File: src/rtl/vga_fb_arbiter_if.sv
// Bundles the line-fetch, scanout, CPU and physical memory buses of vga_fb_arbiter.
// The slave modport is the arbiter's view; the master modport is the surrounding system's.
interface vga_fb_arbiter_if #(
    parameter int ADDR_W = 32,
    parameter int DATA_W = 32
);
    logic              line_req;
    logic [ADDR_W-1:0] line_addr;
    logic              line_busy;
    logic              line_done;
    logic              line_ovf;
    logic              scan_valid;
    logic [DATA_W-1:0] scan_data;

    logic              cpu_req;
    logic              cpu_we;
    logic [ADDR_W-1:0] cpu_addr;
    logic [DATA_W-1:0] cpu_wdata;
    logic              cpu_ack;
    logic [DATA_W-1:0] cpu_rdata;

    logic              phy_req;
    logic              phy_we;
    logic [ADDR_W-1:0] phy_addr;
    logic [DATA_W-1:0] phy_data;
    logic [DATA_W-1:0] phy_rdata;
    logic              phy_ack;

    modport slave (
        input  line_req, line_addr, cpu_req, cpu_we, cpu_addr, cpu_wdata, phy_rdata, phy_ack,
        output line_busy, line_done, line_ovf, scan_valid, scan_data, cpu_ack, cpu_rdata,
               phy_req, phy_we, phy_addr, phy_data
    );

    modport master (
        output line_req, line_addr, cpu_req, cpu_we, cpu_addr, cpu_wdata, phy_rdata, phy_ack,
        input  line_busy, line_done, line_ovf, scan_valid, scan_data, cpu_ack, cpu_rdata,
               phy_req, phy_we, phy_addr, phy_data
    );
endinterface

File: src/rtl/vga_fb_arbiter.sv
// Shares the framebuffer memory bus between line-burst scanout and single-word CPU accesses,
// scanout first, with a starvation limit that forces a CPU grant; one transaction in flight.
module vga_fb_arbiter #(
    parameter int ADDR_W       = 32,
    parameter int DATA_W       = 32,
    parameter int LINE_WORDS   = 160,
    parameter int STARVE_LIMIT = 4
) (
    input logic              clk,
    input logic              rst,
    vga_fb_arbiter_if.slave  bus
);
    localparam int CNT_W = (LINE_WORDS > 1) ? $clog2(LINE_WORDS) : 1;
    localparam int STV_W = $clog2(STARVE_LIMIT + 1);
    localparam logic [CNT_W-1:0]  LAST_WORD = CNT_W'(LINE_WORDS - 1);
    localparam logic [STV_W-1:0]  STV_LIM   = STV_W'(STARVE_LIMIT);
    localparam logic [ADDR_W-1:0] STRIDE    = ADDR_W'(DATA_W / 8);

    typedef enum logic {S_IDLE, S_BUSY} state_e;
    typedef enum logic [1:0] {G_NONE = 2'd0, G_SCAN = 2'd1, G_CPU = 2'd2} grant_e;

    state_e            state_q, state_d;
    grant_e            grant_q, grant_d;
    logic [ADDR_W-1:0] base_q, base_d;
    logic [CNT_W-1:0]  word_cnt_q, word_cnt_d;
    logic [STV_W-1:0]  starve_cnt_q, starve_cnt_d;
    logic              line_busy_q, line_busy_d;
    logic              line_done_q, line_done_d;
    logic              line_ovf_q, line_ovf_d;
    logic              scan_valid_q, scan_valid_d;
    logic [DATA_W-1:0] scan_data_q, scan_data_d;
    logic              cpu_ack_q, cpu_ack_d;
    logic [DATA_W-1:0] cpu_rdata_q, cpu_rdata_d;
    logic              phy_req_q, phy_req_d;
    logic              phy_we_q, phy_we_d;
    logic [ADDR_W-1:0] phy_addr_q, phy_addr_d;
    logic [DATA_W-1:0] phy_data_q, phy_data_d;

    logic [ADDR_W-1:0] scan_addr;
    logic              scan_pend;

    // Address arithmetic wraps naturally at 2^ADDR_W.
    assign scan_addr = base_q + ADDR_W'(word_cnt_q) * STRIDE;
    assign scan_pend = line_busy_q;

    always_comb begin
        // NOTE: every _d starts from its _q (or 0 for pulses) so no path leaves it unassigned,
        // which would otherwise infer a latch.
        state_d      = state_q;
        grant_d      = grant_q;
        base_d       = base_q;
        word_cnt_d   = word_cnt_q;
        starve_cnt_d = starve_cnt_q;
        line_busy_d  = line_busy_q;
        line_done_d  = 1'b0;
        line_ovf_d   = 1'b0;
        scan_valid_d = 1'b0;
        scan_data_d  = scan_data_q;
        cpu_ack_d    = 1'b0;
        cpu_rdata_d  = cpu_rdata_q;
        phy_req_d    = phy_req_q;
        phy_we_d     = phy_we_q;
        phy_addr_d   = phy_addr_q;
        phy_data_d   = phy_data_q;

        // Line acceptance runs beside the FSM; a busy line can never also be re-accepted.
        if (bus.line_req) begin
            if (line_busy_q) begin
                line_ovf_d = 1'b1;
            end else begin
                base_d      = bus.line_addr;
                word_cnt_d  = '0;
                line_busy_d = 1'b1;
            end
        end

        unique case (state_q)
            S_IDLE: begin
                if (scan_pend && (!bus.cpu_req || starve_cnt_q < STV_LIM)) begin
                    state_d      = S_BUSY;
                    grant_d      = G_SCAN;
                    phy_req_d    = 1'b1;
                    phy_we_d     = 1'b0;
                    phy_addr_d   = scan_addr;
                    starve_cnt_d = bus.cpu_req ? starve_cnt_q + STV_W'(1) : '0;
                end else if (bus.cpu_req) begin
                    state_d      = S_BUSY;
                    grant_d      = G_CPU;
                    phy_req_d    = 1'b1;
                    phy_we_d     = bus.cpu_we;
                    phy_addr_d   = bus.cpu_addr;
                    phy_data_d   = bus.cpu_wdata;
                    starve_cnt_d = '0;
                end
            end
            S_BUSY: begin
                if (bus.phy_ack) begin
                    state_d   = S_IDLE;
                    grant_d   = G_NONE;
                    phy_req_d = 1'b0;
                    if (grant_q == G_SCAN) begin
                        scan_valid_d = 1'b1;
                        scan_data_d  = bus.phy_rdata;
                        if (word_cnt_q == LAST_WORD) begin
                            line_done_d = 1'b1;
                            line_busy_d = 1'b0;
                            word_cnt_d  = '0;
                        end else begin
                            word_cnt_d = word_cnt_q + CNT_W'(1);
                        end
                    end else begin
                        cpu_ack_d = 1'b1;
                        if (!phy_we_q) cpu_rdata_d = bus.phy_rdata;
                    end
                end
            end
            default: state_d = S_IDLE;
        endcase
    end

    // NOTE: state is updated only with non-blocking assignments so every flop samples
    // the pre-edge values regardless of statement order.
    always_ff @(posedge clk or negedge rst) begin
        if (!rst) begin
            state_q      <= S_IDLE;
            grant_q      <= G_NONE;
            base_q       <= '0;
            word_cnt_q   <= '0;
            starve_cnt_q <= '0;
            line_busy_q  <= 1'b0;
            line_done_q  <= 1'b0;
            line_ovf_q   <= 1'b0;
            scan_valid_q <= 1'b0;
            scan_data_q  <= '0;
            cpu_ack_q    <= 1'b0;
            cpu_rdata_q  <= '0;
            phy_req_q    <= 1'b0;
            phy_we_q     <= 1'b0;
            phy_addr_q   <= '0;
            phy_data_q   <= '0;
        end else begin
            state_q      <= state_d;
            grant_q      <= grant_d;
            base_q       <= base_d;
            word_cnt_q   <= word_cnt_d;
            starve_cnt_q <= starve_cnt_d;
            line_busy_q  <= line_busy_d;
            line_done_q  <= line_done_d;
            line_ovf_q   <= line_ovf_d;
            scan_valid_q <= scan_valid_d;
            scan_data_q  <= scan_data_d;
            cpu_ack_q    <= cpu_ack_d;
            cpu_rdata_q  <= cpu_rdata_d;
            phy_req_q    <= phy_req_d;
            phy_we_q     <= phy_we_d;
            phy_addr_q   <= phy_addr_d;
            phy_data_q   <= phy_data_d;
        end
    end

    assign bus.line_busy  = line_busy_q;
    assign bus.line_done  = line_done_q;
    assign bus.line_ovf   = line_ovf_q;
    assign bus.scan_valid = scan_valid_q;
    assign bus.scan_data  = scan_data_q;
    assign bus.cpu_ack    = cpu_ack_q;
    assign bus.cpu_rdata  = cpu_rdata_q;
    assign bus.phy_req    = phy_req_q;
    assign bus.phy_we     = phy_we_q;
    assign bus.phy_addr   = phy_addr_q;
    assign bus.phy_data   = phy_data_q;
endmodule

File: src/flat_wrapper.sv
// flat-port wrapper written by rule: the top's interface ports become plain ports
module vga_fb_arbiter_flat 
#(
    parameter int ADDR_W       = 32,
    parameter int DATA_W       = 32,
    parameter int LINE_WORDS   = 160,
    parameter int STARVE_LIMIT = 4
)
  (clk, rst, bus_line_req, bus_line_addr, bus_cpu_req, bus_cpu_we, bus_cpu_addr, bus_cpu_wdata, bus_phy_rdata, bus_phy_ack, bus_line_busy, bus_line_done, bus_line_ovf, bus_scan_valid, bus_scan_data, bus_cpu_ack, bus_cpu_rdata, bus_phy_req, bus_phy_we, bus_phy_addr, bus_phy_data);
  vga_fb_arbiter_if #(.ADDR_W(ADDR_W), .DATA_W(DATA_W)) bus_i ();
  input logic clk;
  input logic rst;
  input wire logic [$bits(bus_i.line_req)-1:0] bus_line_req;
  input wire logic [$bits(bus_i.line_addr)-1:0] bus_line_addr;
  input wire logic [$bits(bus_i.cpu_req)-1:0] bus_cpu_req;
  input wire logic [$bits(bus_i.cpu_we)-1:0] bus_cpu_we;
  input wire logic [$bits(bus_i.cpu_addr)-1:0] bus_cpu_addr;
  input wire logic [$bits(bus_i.cpu_wdata)-1:0] bus_cpu_wdata;
  input wire logic [$bits(bus_i.phy_rdata)-1:0] bus_phy_rdata;
  input wire logic [$bits(bus_i.phy_ack)-1:0] bus_phy_ack;
  output wire logic [$bits(bus_i.line_busy)-1:0] bus_line_busy;
  output wire logic [$bits(bus_i.line_done)-1:0] bus_line_done;
  output wire logic [$bits(bus_i.line_ovf)-1:0] bus_line_ovf;
  output wire logic [$bits(bus_i.scan_valid)-1:0] bus_scan_valid;
  output wire logic [$bits(bus_i.scan_data)-1:0] bus_scan_data;
  output wire logic [$bits(bus_i.cpu_ack)-1:0] bus_cpu_ack;
  output wire logic [$bits(bus_i.cpu_rdata)-1:0] bus_cpu_rdata;
  output wire logic [$bits(bus_i.phy_req)-1:0] bus_phy_req;
  output wire logic [$bits(bus_i.phy_we)-1:0] bus_phy_we;
  output wire logic [$bits(bus_i.phy_addr)-1:0] bus_phy_addr;
  output wire logic [$bits(bus_i.phy_data)-1:0] bus_phy_data;
  assign bus_i.line_req = bus_line_req;
  assign bus_i.line_addr = bus_line_addr;
  assign bus_i.cpu_req = bus_cpu_req;
  assign bus_i.cpu_we = bus_cpu_we;
  assign bus_i.cpu_addr = bus_cpu_addr;
  assign bus_i.cpu_wdata = bus_cpu_wdata;
  assign bus_i.phy_rdata = bus_phy_rdata;
  assign bus_i.phy_ack = bus_phy_ack;
  assign bus_line_busy = bus_i.line_busy;
  assign bus_line_done = bus_i.line_done;
  assign bus_line_ovf = bus_i.line_ovf;
  assign bus_scan_valid = bus_i.scan_valid;
  assign bus_scan_data = bus_i.scan_data;
  assign bus_cpu_ack = bus_i.cpu_ack;
  assign bus_cpu_rdata = bus_i.cpu_rdata;
  assign bus_phy_req = bus_i.phy_req;
  assign bus_phy_we = bus_i.phy_we;
  assign bus_phy_addr = bus_i.phy_addr;
  assign bus_phy_data = bus_i.phy_data;
  vga_fb_arbiter #(.ADDR_W(ADDR_W), .DATA_W(DATA_W), .LINE_WORDS(LINE_WORDS), .STARVE_LIMIT(STARVE_LIMIT)) u_core (.clk(clk), .rst(rst), .bus(bus_i));
endmodule
File: config.mk
export PLATFORM = ihp-sg13g2
export DESIGN_NAME = vga_fb_arbiter_flat
export DESIGN_NICKNAME = d
export VERILOG_FILES = /design/src/rtl/vga_fb_arbiter_if.sv /design/src/rtl/vga_fb_arbiter.sv /design/src/flat_wrapper.sv
export SDC_FILE = /design/constraint.sdc
export NUM_CORES = 1
export LEC_CHECK = 0
export BUFFER_PORTS_ARGS = -buffer_cell sg13g2_buf_4
export CAP_MARGIN = 30
export CORE_ASPECT_RATIO = 1.1
export CORE_MARGIN = 24
export CORE_UTILIZATION = 40
export DETAILED_ROUTE_END_ITERATION = 8
export PLACE_DENSITY = 0.65
export SLEW_MARGIN = 20
export SYNTH_ARGS = -nofsm -noshare
export SYNTH_HDL_FRONTEND = slang
export SYNTH_SLANG_ARGS = --single-unit
File: constraint.sdc
create_clock -name clk -period 2.1 [get_ports clk]
set_clock_uncertainty 0.15 [all_clocks]
set_input_delay 0.315 -clock clk [delete_from_list [all_inputs] [get_ports clk]]
set_output_delay 0.315 -clock clk [all_outputs]
set_load 0.03 [all_outputs]
==> results.json, run 1 <==
{
  "grt-ovfl-total": 0,
  "maxSlewViolCount": 0,
  "drv_cap": 0,
  "p_per_area_mw_per_mm2": 574,
  "crit_path_max_fanout": 8,
  "nNetsFinal": 1319,
  "wl_metal4_um": 460,
  "drive_gt1_share_pct": 27.9,
  "totalWireLength_um": 39500,
  "min_path_type": "primary input to flip-flop",
  "ant_nets": 0,
  "endpoint_kind": "flip-flop",
  "r2r-end": "u_core.bus.phy_addr[23]$_DFFE_PN0P_",
  "ys_seq_area_share_pct": 59.5,
  "cts_tree": "done",
  "clock-root-buffer": "buf_8",
  "setup_viol": 0,
  "hold_violations": 0,
  "critPathKind": "flip-flop to flip-flop",
  "highest_layer": "Metal4",
  "drc": 0,
  "arrival_ns": 2.00,
  "crit_required_ns": 2.19,
  "synth-seq-cells": 181,
  "status": "finished with violations",
  "die_w_um": 232,
  "drv_fanout": 1,
  "drt_iter0_drc": 351,
  "metal2Wirelength_um": 21100,
  "synth_warnings": 1,
  "setup_tns_ns": 0,
  "hpwlAfterDp_um": 29300,
  "yosys.area.top_type": "dfrbpq_1",
  "synth-main-ff-cell": "dfrbpq_1",
  "clk_latency_ns": 0.37,
  "grt_max_degree": 17,
  "cts.sink_count": 181,
  "r2r_cells": 8,
  "synthTopCellsByArea": "dfrbpq_1 59%, mux2_1 15%, o21ai_1 3.8%",
  "routedWlPerCell_um": 33.1,
  "rsz0062_at_grt": "no",
  "leakagePower_uw": 1.09,
  "maxSlewHeadroom_pct": 84.9,
  "finalCriticalPeriod_ns": 1.91,
  "max_clock_freq_ghz": 0.522,
  "taps": 0,
  "worstSetupStartpointType": "flip-flop",
  "gp_congestion": 0.600,
  "antenna_found_initial": 0,
  "mostFrequentLayoutCell": "buf_4",
  "vdd_drop_max_v": 0.00815,
  "period_share_pct": 91.1,
  "avgViaCountPerCell": 5.81,
  "mostFrequentLayoutCells": "268 x buf_4, 181 x dfrbpq_1, 121 x mux2_1",
  "clkTransAtPathRegs_ns": 0.03,
  "r2r_slack_ns": 0.19,
  "hold_depth": 3,
  "fp.coreArea_mm2": 0.0361,
  "numPortBuffers": 268,
  "report.power.total_uw": 12900,
  "holdCritStartpoint": "bus_cpu_addr[2]",
  "initial_core_util_pct": 41.3,
  "cts_made_buffers": 49,
  "synth.distinct_cells": 31,
  "grt_pass1_wl_um": 58200,
  "synthCells": 702,
  "vias": 6937,
  "cts_setup_buffers": 0,
  "grt_pass1_vias": 7479,
  "die_h_um": 251,
  "ios": 269,
  "tightest_slew_ns": 0.380,
  "dieArea_mm2": 0.0581,
  "r2r_start": "u_core.word_cnt_q[1]$_DFF_PN0_",
  "yosysTopAreaCellShare_pct": 59.5,
  "cts.path.max_buffers": 3,
  "synth_nets": 836,
  "dr.pass1.iters": 4,
  "areaGrowthSynthToFinish_pct": 50.9,
  "hold_path_end": "u_core.bus.phy_addr[2]$_DFFE_PN0P_",
  "synthesis.area_mm2": 0.0149,
  "route.metal3.wl_um": 18000,
  "avgSynthCellArea_um2": 21.2,
  "fp-row-count": 52,
  "track_usage_pct": 8.94,
  "violations": "fanout limit",
  "htreeDepth": 5,
  "antenna_cells": 0
}
[metal layers]
layer   vias up  track usage [%]
Metal1     3621                -
Metal2     3217             22.1
Metal3       99             14.5
Metal4        0           0.0303
Metal5        -                0
[metrics by stage]
stage,area [um2],hold slack (ns),utilization [%],cells,setup slack (ns)
6_report,22500,0.0242,62.3,1194,0.186
5_1_grt,22500,0.00314,62.3,1194,0.0340
4_1_cts,22400,0.00142,62.1,1190,0.197
3_5_place_dp,19000,0.133,52.6,1015,0.214
3_3_place_gp,19000,0.133,52.6,1015,0.263
2_1_floorplan,14900,0.118,-,702,0.507
[cells in the mapped netlist, types with 4 or more instances]
master / n
a21o_1: 5
a21oi_1: 17
a22oi_1: 36
and2_1: 19
buf_1: 39
buf_2: 5
dfrbpq_1: 181
inv_1: 25
mux2_1: 121
nand2_1: 36
nand2b_1: 8
nand3_1: 27
nand3b_1: 10
nand4_1: 12
nor2_1: 28
nor2b_1: 4
nor3_1: 14
o21ai_1: 63
or2_1: 6
or4_1: 11
xnor2_1: 12
[worst max-delay path by stage]
stage | start | to | slack, ns
6_report | u_core.word_cnt_q[1]$_DFF_PN0_ | u_core.bus.phy_addr[23]$_DFFE_PN0P_ | 0.19
2_1_floorplan | u_core.word_cnt_q[1]$_DFF_PN0_ | u_core.bus.phy_addr[31]$_DFFE_PN0P_ | 0.51
4_1_cts | u_core.word_cnt_q[1]$_DFF_PN0_ | u_core.bus.phy_addr[23]$_DFFE_PN0P_ | 0.20
3_3_place_gp | u_core.word_cnt_q[1]$_DFF_PN0_ | u_core.bus.phy_addr[24]$_DFFE_PN0P_ | 0.26
3_5_place_dp | u_core.word_cnt_q[1]$_DFF_PN0_ | u_core.bus.phy_addr[29]$_DFFE_PN0P_ | 0.21
5_1_grt | u_core.word_cnt_q[1]$_DFF_PN0_ | u_core.bus.phy_addr[26]$_DFFE_PN0P_ | 0.03
[where the power goes]
part | internal [uW] | total, uW | switching (uW)
Clock | 2280 | 3390 | 1120
Combinational | 1560 | 3170 | 1610
Sequential | 5920 | 6340 | 427
[critical path: stages, from the launching register on]
cell      delay (ns)
dfrbpq_1        0.26
a22oi_1         0.13
o21ai_1         0.19
a21oi_2         0.17
nor4_2          0.16
a22oi_1         0.25
buf_1           0.21
o21ai_1         0.13
nand4_1         0.12
[repair_timing]
action | CTS | global route
gates resized for setup | 0 | 0
endpoints found under the hold margin | 149 | 6
hold buffers | 115 | 4
[registers in the layout, summed over array words and instances, names as in the netlist, 2 cells and up]
| name | flops |
|---|---|
| u_core.base_q | 32 |
| u_core.bus.cpu_rdata | 32 |
| u_core.bus.phy_addr | 32 |
| u_core.bus.phy_data | 32 |
| u_core.bus.scan_data | 32 |
| u_core.grant_q | 2 |
| u_core.starve_cnt_q | 3 |
| u_core.word_cnt_q | 8 |
[kinds of logic (layout without fill, tap and decap cells)]
family,Yosys count,count (layout),synth area share [%]
AND/OR/NAND/NOR,184,184,11.5
AO/OA/AOI/OAI,124,124,8.20
multiplexers,121,121,14.7
flip-flops,181,181,59.5
buffers and inverters,77,569,4.70
XOR/XNOR,15,15,1.46
[layout make-up]
type	count	area, um2
multi-input cells	444	5350
clock inverters	11	59.9
inverters	25	136
repair buffers	484	6590
flip-flops and latches	181	8870
fillers	1695	13600
clock buffers	49	1500
Note: power is estimated with default switching activity, not from simulation.
==> run 2, diff against run 1 <==
--- a/config.mk
+++ b/config.mk
@@ -5,13 +5,12 @@
 export SDC_FILE = /design/constraint.sdc
 export NUM_CORES = 1
 export LEC_CHECK = 0
-export BUFFER_PORTS_ARGS = -buffer_cell sg13g2_buf_4
 export CAP_MARGIN = 30
 export CORE_ASPECT_RATIO = 1.1
 export CORE_MARGIN = 24
 export CORE_UTILIZATION = 40
 export DETAILED_ROUTE_END_ITERATION = 8
-export PLACE_DENSITY = 0.65
+export DONT_BUFFER_PORTS = 1
 export SLEW_MARGIN = 20
 export SYNTH_ARGS = -nofsm -noshare
 export SYNTH_HDL_FRONTEND = slang
==> run 2 against run 1 <==
  * The run ends with hold timing, fanout limit unresolved
  * Setup slack worse by 0.015 ns
  * Largest cell class unchanged
  * Final cell count fell by 25%
  * Register-to-register slack got worse by 0.02 ns
  * Non-clock buffer count is 294 lower
  * Fmax is 0.78% lower
  * Routed wire length fell by 6.6%
  * Clock power barely moved
  * Total power is 8.5% lower
  * Final area decreased by 18%
  * Sequential cell count unchanged
  * Sequential power up 15%
  * Via count decreased by 11%
==> results.json, run 2 (same netlist as run 1, synthesis figures left out) <==
{
  "r2r_cells": 10,
  "fin_area_mm2": 0.0186,
  "routedWlPerCell_um": 41.0,
  "fp.coreArea_mm2": 0.0361,
  "place_area_mm2": 0.0148,
  "dieArea_mm2": 0.0581,
  "max_clock_freq_ghz": 0.518,
  "report.power.total_uw": 11800,
  "worstSetupStartpointType": "flip-flop",
  "grt_pass1_vias": 6421,
  "antenna_cells": 0,
  "clkTransAtPathRegs_ns": 0.03,
  "r2r_slack_ns": 0.17,
  "route.metal3.wl_um": 16500,
  "clock-root-buffer": "buf_8",
  "mostFrequentLayoutCell": "dfrbpq_1",
  "cts_tree": "done",
  "tightest_slew_ns": 0.445,
  "gp_congestion": 0.603,
  "drt_iter0_drc": 407,
  "drc": 0,
  "nNetsFinal": 1025,
  "placed_cells": 706,
  "setup_tns_ns": 0,
  "die_h_um": 251,
  "critPathKind": "flip-flop to flip-flop",
  "endpoint_kind": "flip-flop",
  "leakagePower_uw": 1.28,
  "period_share_pct": 91.9,
  "wl_metal4_um": 850,
  "die_w_um": 232,
  "grt_max_degree": 175,
  "clk_latency_ns": 0.37,
  "maxSlewViolCount": 0,
  "mostFrequentLayoutCells": "181 x dfrbpq_1, 133 x dlygate4sd3_1, 121 x mux2_1",
  "path_cells": "a22oi_1, o21ai_1, buf_2, a21oi_2, nor4_2, a22oi_1, buf_1, buf_1, o21ai_1, nand3_1",
  "min_path_type": "primary input to asynchronous set/reset pin",
  "maxSlewHeadroom_pct": 82.3,
  "crit_cells": 10,
  "antenna_found_initial": 0,
  "crit_required_ns": 2.18,
  "htreeDepth": 5,
  "vdd_drop_max_v": 0.00913,
  "whs_ns": -0.0565,
  "drive_gt1_share_pct": 7.22,
  "crit_path_max_incr_delay_ns": 0.26,
  "hpwlAfterDp_um": 26200,
  "setup_viol": 0,
  "crit_path_max_fanout": 8,
  "metal2Wirelength_um": 19500,
  "track_usage_pct": 8.29,
  "arrival_ns": 2.01,
  "taps": 0,
  "cts_resized": 0,
  "status": "finished with violations",
  "cts.path.max_buffers": 3,
  "critPathSlowestCell": "dfrbpq_1",
  "initial_core_util_pct": 41.3,
  "critPathBufInv": 3,
  "cts_made_buffers": 49,
  "drv_fanout": 1,
  "cts.sink_count": 181,
  "drv_cap": 0,
  "ant_nets": 0,
  "areaGrowthSynthToFinish_pct": 24.4,
  "p_per_area_mw_per_mm2": 636,
  "violations": "hold timing, fanout limit",
  "numPortBuffers": 0,
  "totalWireLength_um": 36900,
  "ios": 269,
  "crit_family": "compound AO/OA/AOI/OAI gates",
  "finalCriticalPeriod_ns": 1.93,
  "finalNonFillerCells": 900,
  "hold_violations": 51,
  "grt-ovfl-total": 0,
  "avgViaCountPerCell": 6.84,
  "dr.pass1.iters": 5,
  "vias": 6159,
  "fp-row-count": 52,
  "grt_pass1_wl_um": 53800
}
==> run 2: what timing repair did <==
action	4_1_cts	5_1_grt
hold buffers	133	0
setup endpoints to repair	0	10
endpoints found under the hold margin	173	0
setup buffers	0	1
==> run 2: area by class of cell <==
type | count | area, um2
Multi-Input combinational cell | 444 | 5350
Timing Repair Buffer | 190 | 2640
Clock inverter | 11 | 59.9
Sequential cell | 181 | 8870
Inverter | 25 | 136
Fill cell | 1829 | 17600
Clock buffer | 49 | 1500
==> run 2: metal layers <==
| metal | global-route usage [%] | vias up | share of wire, % |
|---|---|---|---|
| Metal1 | - | 3023 | - |
| Metal2 | 20.7 | 2991 | 53 |
| Metal3 | 13.1 | 145 | 45 |
| Metal4 | 0.227 | 0 | 2.3 |
| Metal5 | 0 | - | 0 |
==> run 2: final timing paths <==
kind                                                            end                           start
worst max register to register  u_core.bus.phy_addr[15]$_DFFE_PN0P_  u_core.word_cnt_q[1]$_DFF_PN0_
worst min-delay path                  u_core.base_q[28]$_DFFE_PN0P_                             rst
max in group asynchronous             u_core.base_q[16]$_DFFE_PN0P_                             rst
worst min register to register        u_core.grant_q[0]$_DFFE_PN0P_   u_core.grant_q[0]$_DFFE_PN0P_
min in group clk                u_core.bus.phy_addr[10]$_DFFE_PN0P_                bus_cpu_addr[10]
worst max-delay path            u_core.bus.phy_addr[15]$_DFFE_PN0P_  u_core.word_cnt_q[1]$_DFF_PN0_
==> run 2: per-stage QoR <==
stage	util [%]	hold slack, ns	setup WS (ns)
floorplan	-	0.118	0.507
global placement	41.0	0.136	0.247
detailed placement	41.0	0.138	0.151
CTS	51.3	0.00655	0.140
global route	51.3	0.00981	-0.000414
finish	51.3	-0.0565	0.171
==> run 2: power by group <==
| part | internal (uW) | switching, uW |
|---|---|---|
| logic | 683 | 449 |
| clock network | 2280 | 1130 |
| registers | 5920 | 1350 |
| total | 8880 | 2920 |
==> run 2: worst register-to-register path: cells and delay by family (launching register included) <==
family,cells,stage delay [ns]
AO/OA/AOI/OAI,5,0.67
buffers and inverters,3,0.43
flip-flops,1,0.26
AND/OR/NAND/NOR,2,0.28
==> run 3, diff against run 2 <==
--- a/config.mk
+++ b/config.mk
@@ -6,11 +6,14 @@
 export NUM_CORES = 1
 export LEC_CHECK = 0
 export CAP_MARGIN = 30
+export CELL_PAD_IN_SITES_DETAIL_PLACEMENT = 1
+export CELL_PAD_IN_SITES_GLOBAL_PLACEMENT = 1
 export CORE_ASPECT_RATIO = 1.1
 export CORE_MARGIN = 24
 export CORE_UTILIZATION = 40
 export DETAILED_ROUTE_END_ITERATION = 8
 export DONT_BUFFER_PORTS = 1
+export PLACE_DENSITY_LB_ADDON = 0.1
 export SLEW_MARGIN = 20
 export SYNTH_ARGS = -nofsm -noshare
 export SYNTH_HDL_FRONTEND = slang
==> run 3 against run 2 <==
  * The run still ends with hold timing, fanout limit unresolved
  * Final area up 0.15%
  * Sequential power about the same
  * Hold slack worse by 0.012 ns
  * Total power about the same
  * Utilization up 0.075 points
  * First-iteration DRC count down 24%
  * Via count down 1.0%
  * Die area unchanged
  * Setup slack worse by 0.015 ns
  * Critical path depth down 1
  * Count of clock-buffer cells in the layout unchanged
  * Sequential share of layout area down 0.070 points
  * Critical path type unchanged
  * Critical endpoint is now u_core.bus.phy_addr[24]$_DFFE_PN0P_
  * Largest cell class unchanged
==> results.json, run 3 (same netlist as run 1, synthesis figures left out) <==
{
  "tightest_slew_ns": 0.411,
  "grt_pass1_vias": 6647,
  "critPathKind": "flip-flop to flip-flop",
  "finalNonFillerCells": 905,
  "dr.pass1.iters": 4,
  "finalCriticalPeriod_ns": 1.94,
  "fp.coreArea_mm2": 0.0361,
  "hpwlAfterDp_um": 27500,
  "endpoint_kind": "flip-flop",
  "p_per_area_mw_per_mm2": 635,
  "nNetsFinal": 1030,
  "areaGrowthSynthToFinish_pct": 24.6,
  "clk_latency_ns": 0.37,
  "rsz0062_at_grt": "no",
  "vias": 6097,
  "die_w_um": 232,
  "maxSlewHeadroom_pct": 83.6,
  "htreeDepth": 5,
  "period_share_pct": 92.6,
  "grt_max_degree": 178,
  "antenna_cells": 0,
  "drv_cap": 0,
  "dieArea_mm2": 0.0581,
  "taps": 0,
  "arrival_ns": 2.04,
  "wl_metal4_um": 608,
  "initial_core_util_pct": 41.3,
  "crit_path_max_fanout": 8,
  "route.metal3.wl_um": 17400,
  "clkTransAtPathRegs_ns": 0.03,
  "leakagePower_uw": 1.18,
  "worstSetupStartpointType": "flip-flop",
  "drt_iter0_drc": 310,
  "cts_resized": 0,
  "track_usage_pct": 8.53,
  "cts.path.max_buffers": 3,
  "die_h_um": 251,
  "setup_viol": 0,
  "whs_ns": -0.0680,
  "vdd_drop_max_v": 0.00525,
  "routedWlPerCell_um": 41.8,
  "fp-row-count": 52,
  "placed_cells": 707,
  "avgViaCountPerCell": 6.74,
  "report.power.total_uw": 11800,
  "grt-ovfl-total": 0,
  "cts_tree": "done",
  "clock-root-buffer": "buf_8",
  "numPortBuffers": 0,
  "place_area_mm2": 0.0148,
  "totalWireLength_um": 37800,
  "mostFrequentLayoutCells": "181 x dfrbpq_1, 134 x dlygate4sd3_1, 121 x mux2_1",
  "maxSlewViolCount": 0,
  "hold_violations": 36,
  "setup_tns_ns": 0,
  "drv_fanout": 1,
  "cts_made_buffers": 49,
  "crit_required_ns": 2.19,
  "grt_pass1_wl_um": 55500,
  "drc": 0,
  "antenna_found_initial": 0,
  "cts.sink_count": 181,
  "status": "finished with violations",
  "gp_congestion": 0.611,
  "violations": "hold timing, fanout limit",
  "ios": 269,
  "drive_gt1_share_pct": 6.96,
  "fin_area_mm2": 0.0186,
  "ant_nets": 0,
  "max_clock_freq_ghz": 0.514,
  "metal2Wirelength_um": 19800,
  "min_path_type": "primary input to asynchronous set/reset pin",
  "mostFrequentLayoutCell": "dfrbpq_1"
}
## run 3: path summary, 6_finish.rpt
check                      depth (start not counted)                                  end                           start  slack, ns
max                                                9  u_core.bus.phy_addr[24]$_DFFE_PN0P_  u_core.word_cnt_q[1]$_DFF_PN0_       0.16
min                                                0  u_core.bus.phy_addr[29]$_DFFE_PN0P_                             rst      -0.07
max reg2reg                                        9  u_core.bus.phy_addr[24]$_DFFE_PN0P_  u_core.word_cnt_q[1]$_DFF_PN0_       0.16
min reg2reg                                        2        u_core.grant_q[0]$_DFFE_PN0P_   u_core.grant_q[0]$_DFFE_PN0P_       0.14
max in group asynchronous                          1        u_core.base_q[29]$_DFFE_PN0P_                             rst       1.38
min in group clk                                   3  u_core.bus.phy_addr[22]$_DFFE_PN0P_                bus_cpu_addr[22]       0.05
## run 3: where the power goes
part / switching [uW] / internal (uW) / total (uW)
logic: 446 / 685 / 1130
registers: 1360 / 5920 / 7290
clock network: 1100 / 2280 / 3380
## run 3: metal layers
layer   track usage (%)  part of all wire [%]
Metal2             20.9                    52
Metal3             13.7                    46
Metal4            0.303                   1.6
Metal5                0                     0
## run 3: layout make-up
cell class                 instances  area, um2
multi-input combinational        444       5350
timing repair buffer             195       2670
sequential                       181       8870
inverter                          25        136
clock buffer                      49       1500
fill                            2148      17600
clock inverter                    11       59.9
## run 3: per-stage QoR
stage	setup WS [ns]	utilization, %
2_1_floorplan	0.507	-
5_1_grt	0.0241	51.4
6_report	0.156	51.4
3_5_place_dp	0.194	41.0
4_1_cts	0.190	51.3
3_3_place_gp	0.269	41.0
## run 3: what timing repair did
| action | 4_1_cts | 5_1_grt |
|---|---|---|
| hold endpoints to repair | 172 | 1 |
| setup buffers | 0 | 4 |
| hold buffers | 133 | 1 |
| setup endpoints to repair | 0 | 4 |
## run 3: worst max-delay path, stage by stage, from the launching register on
cell,delay (ns)
dfrbpq_1,0.26
a22oi_1,0.15
o21ai_1,0.23
a21oi_2,0.17
nor4_2,0.14
a22oi_1,0.10
buf_2,0.16
buf_1,0.17
o21ai_1,0.15
nand4_1,0.13
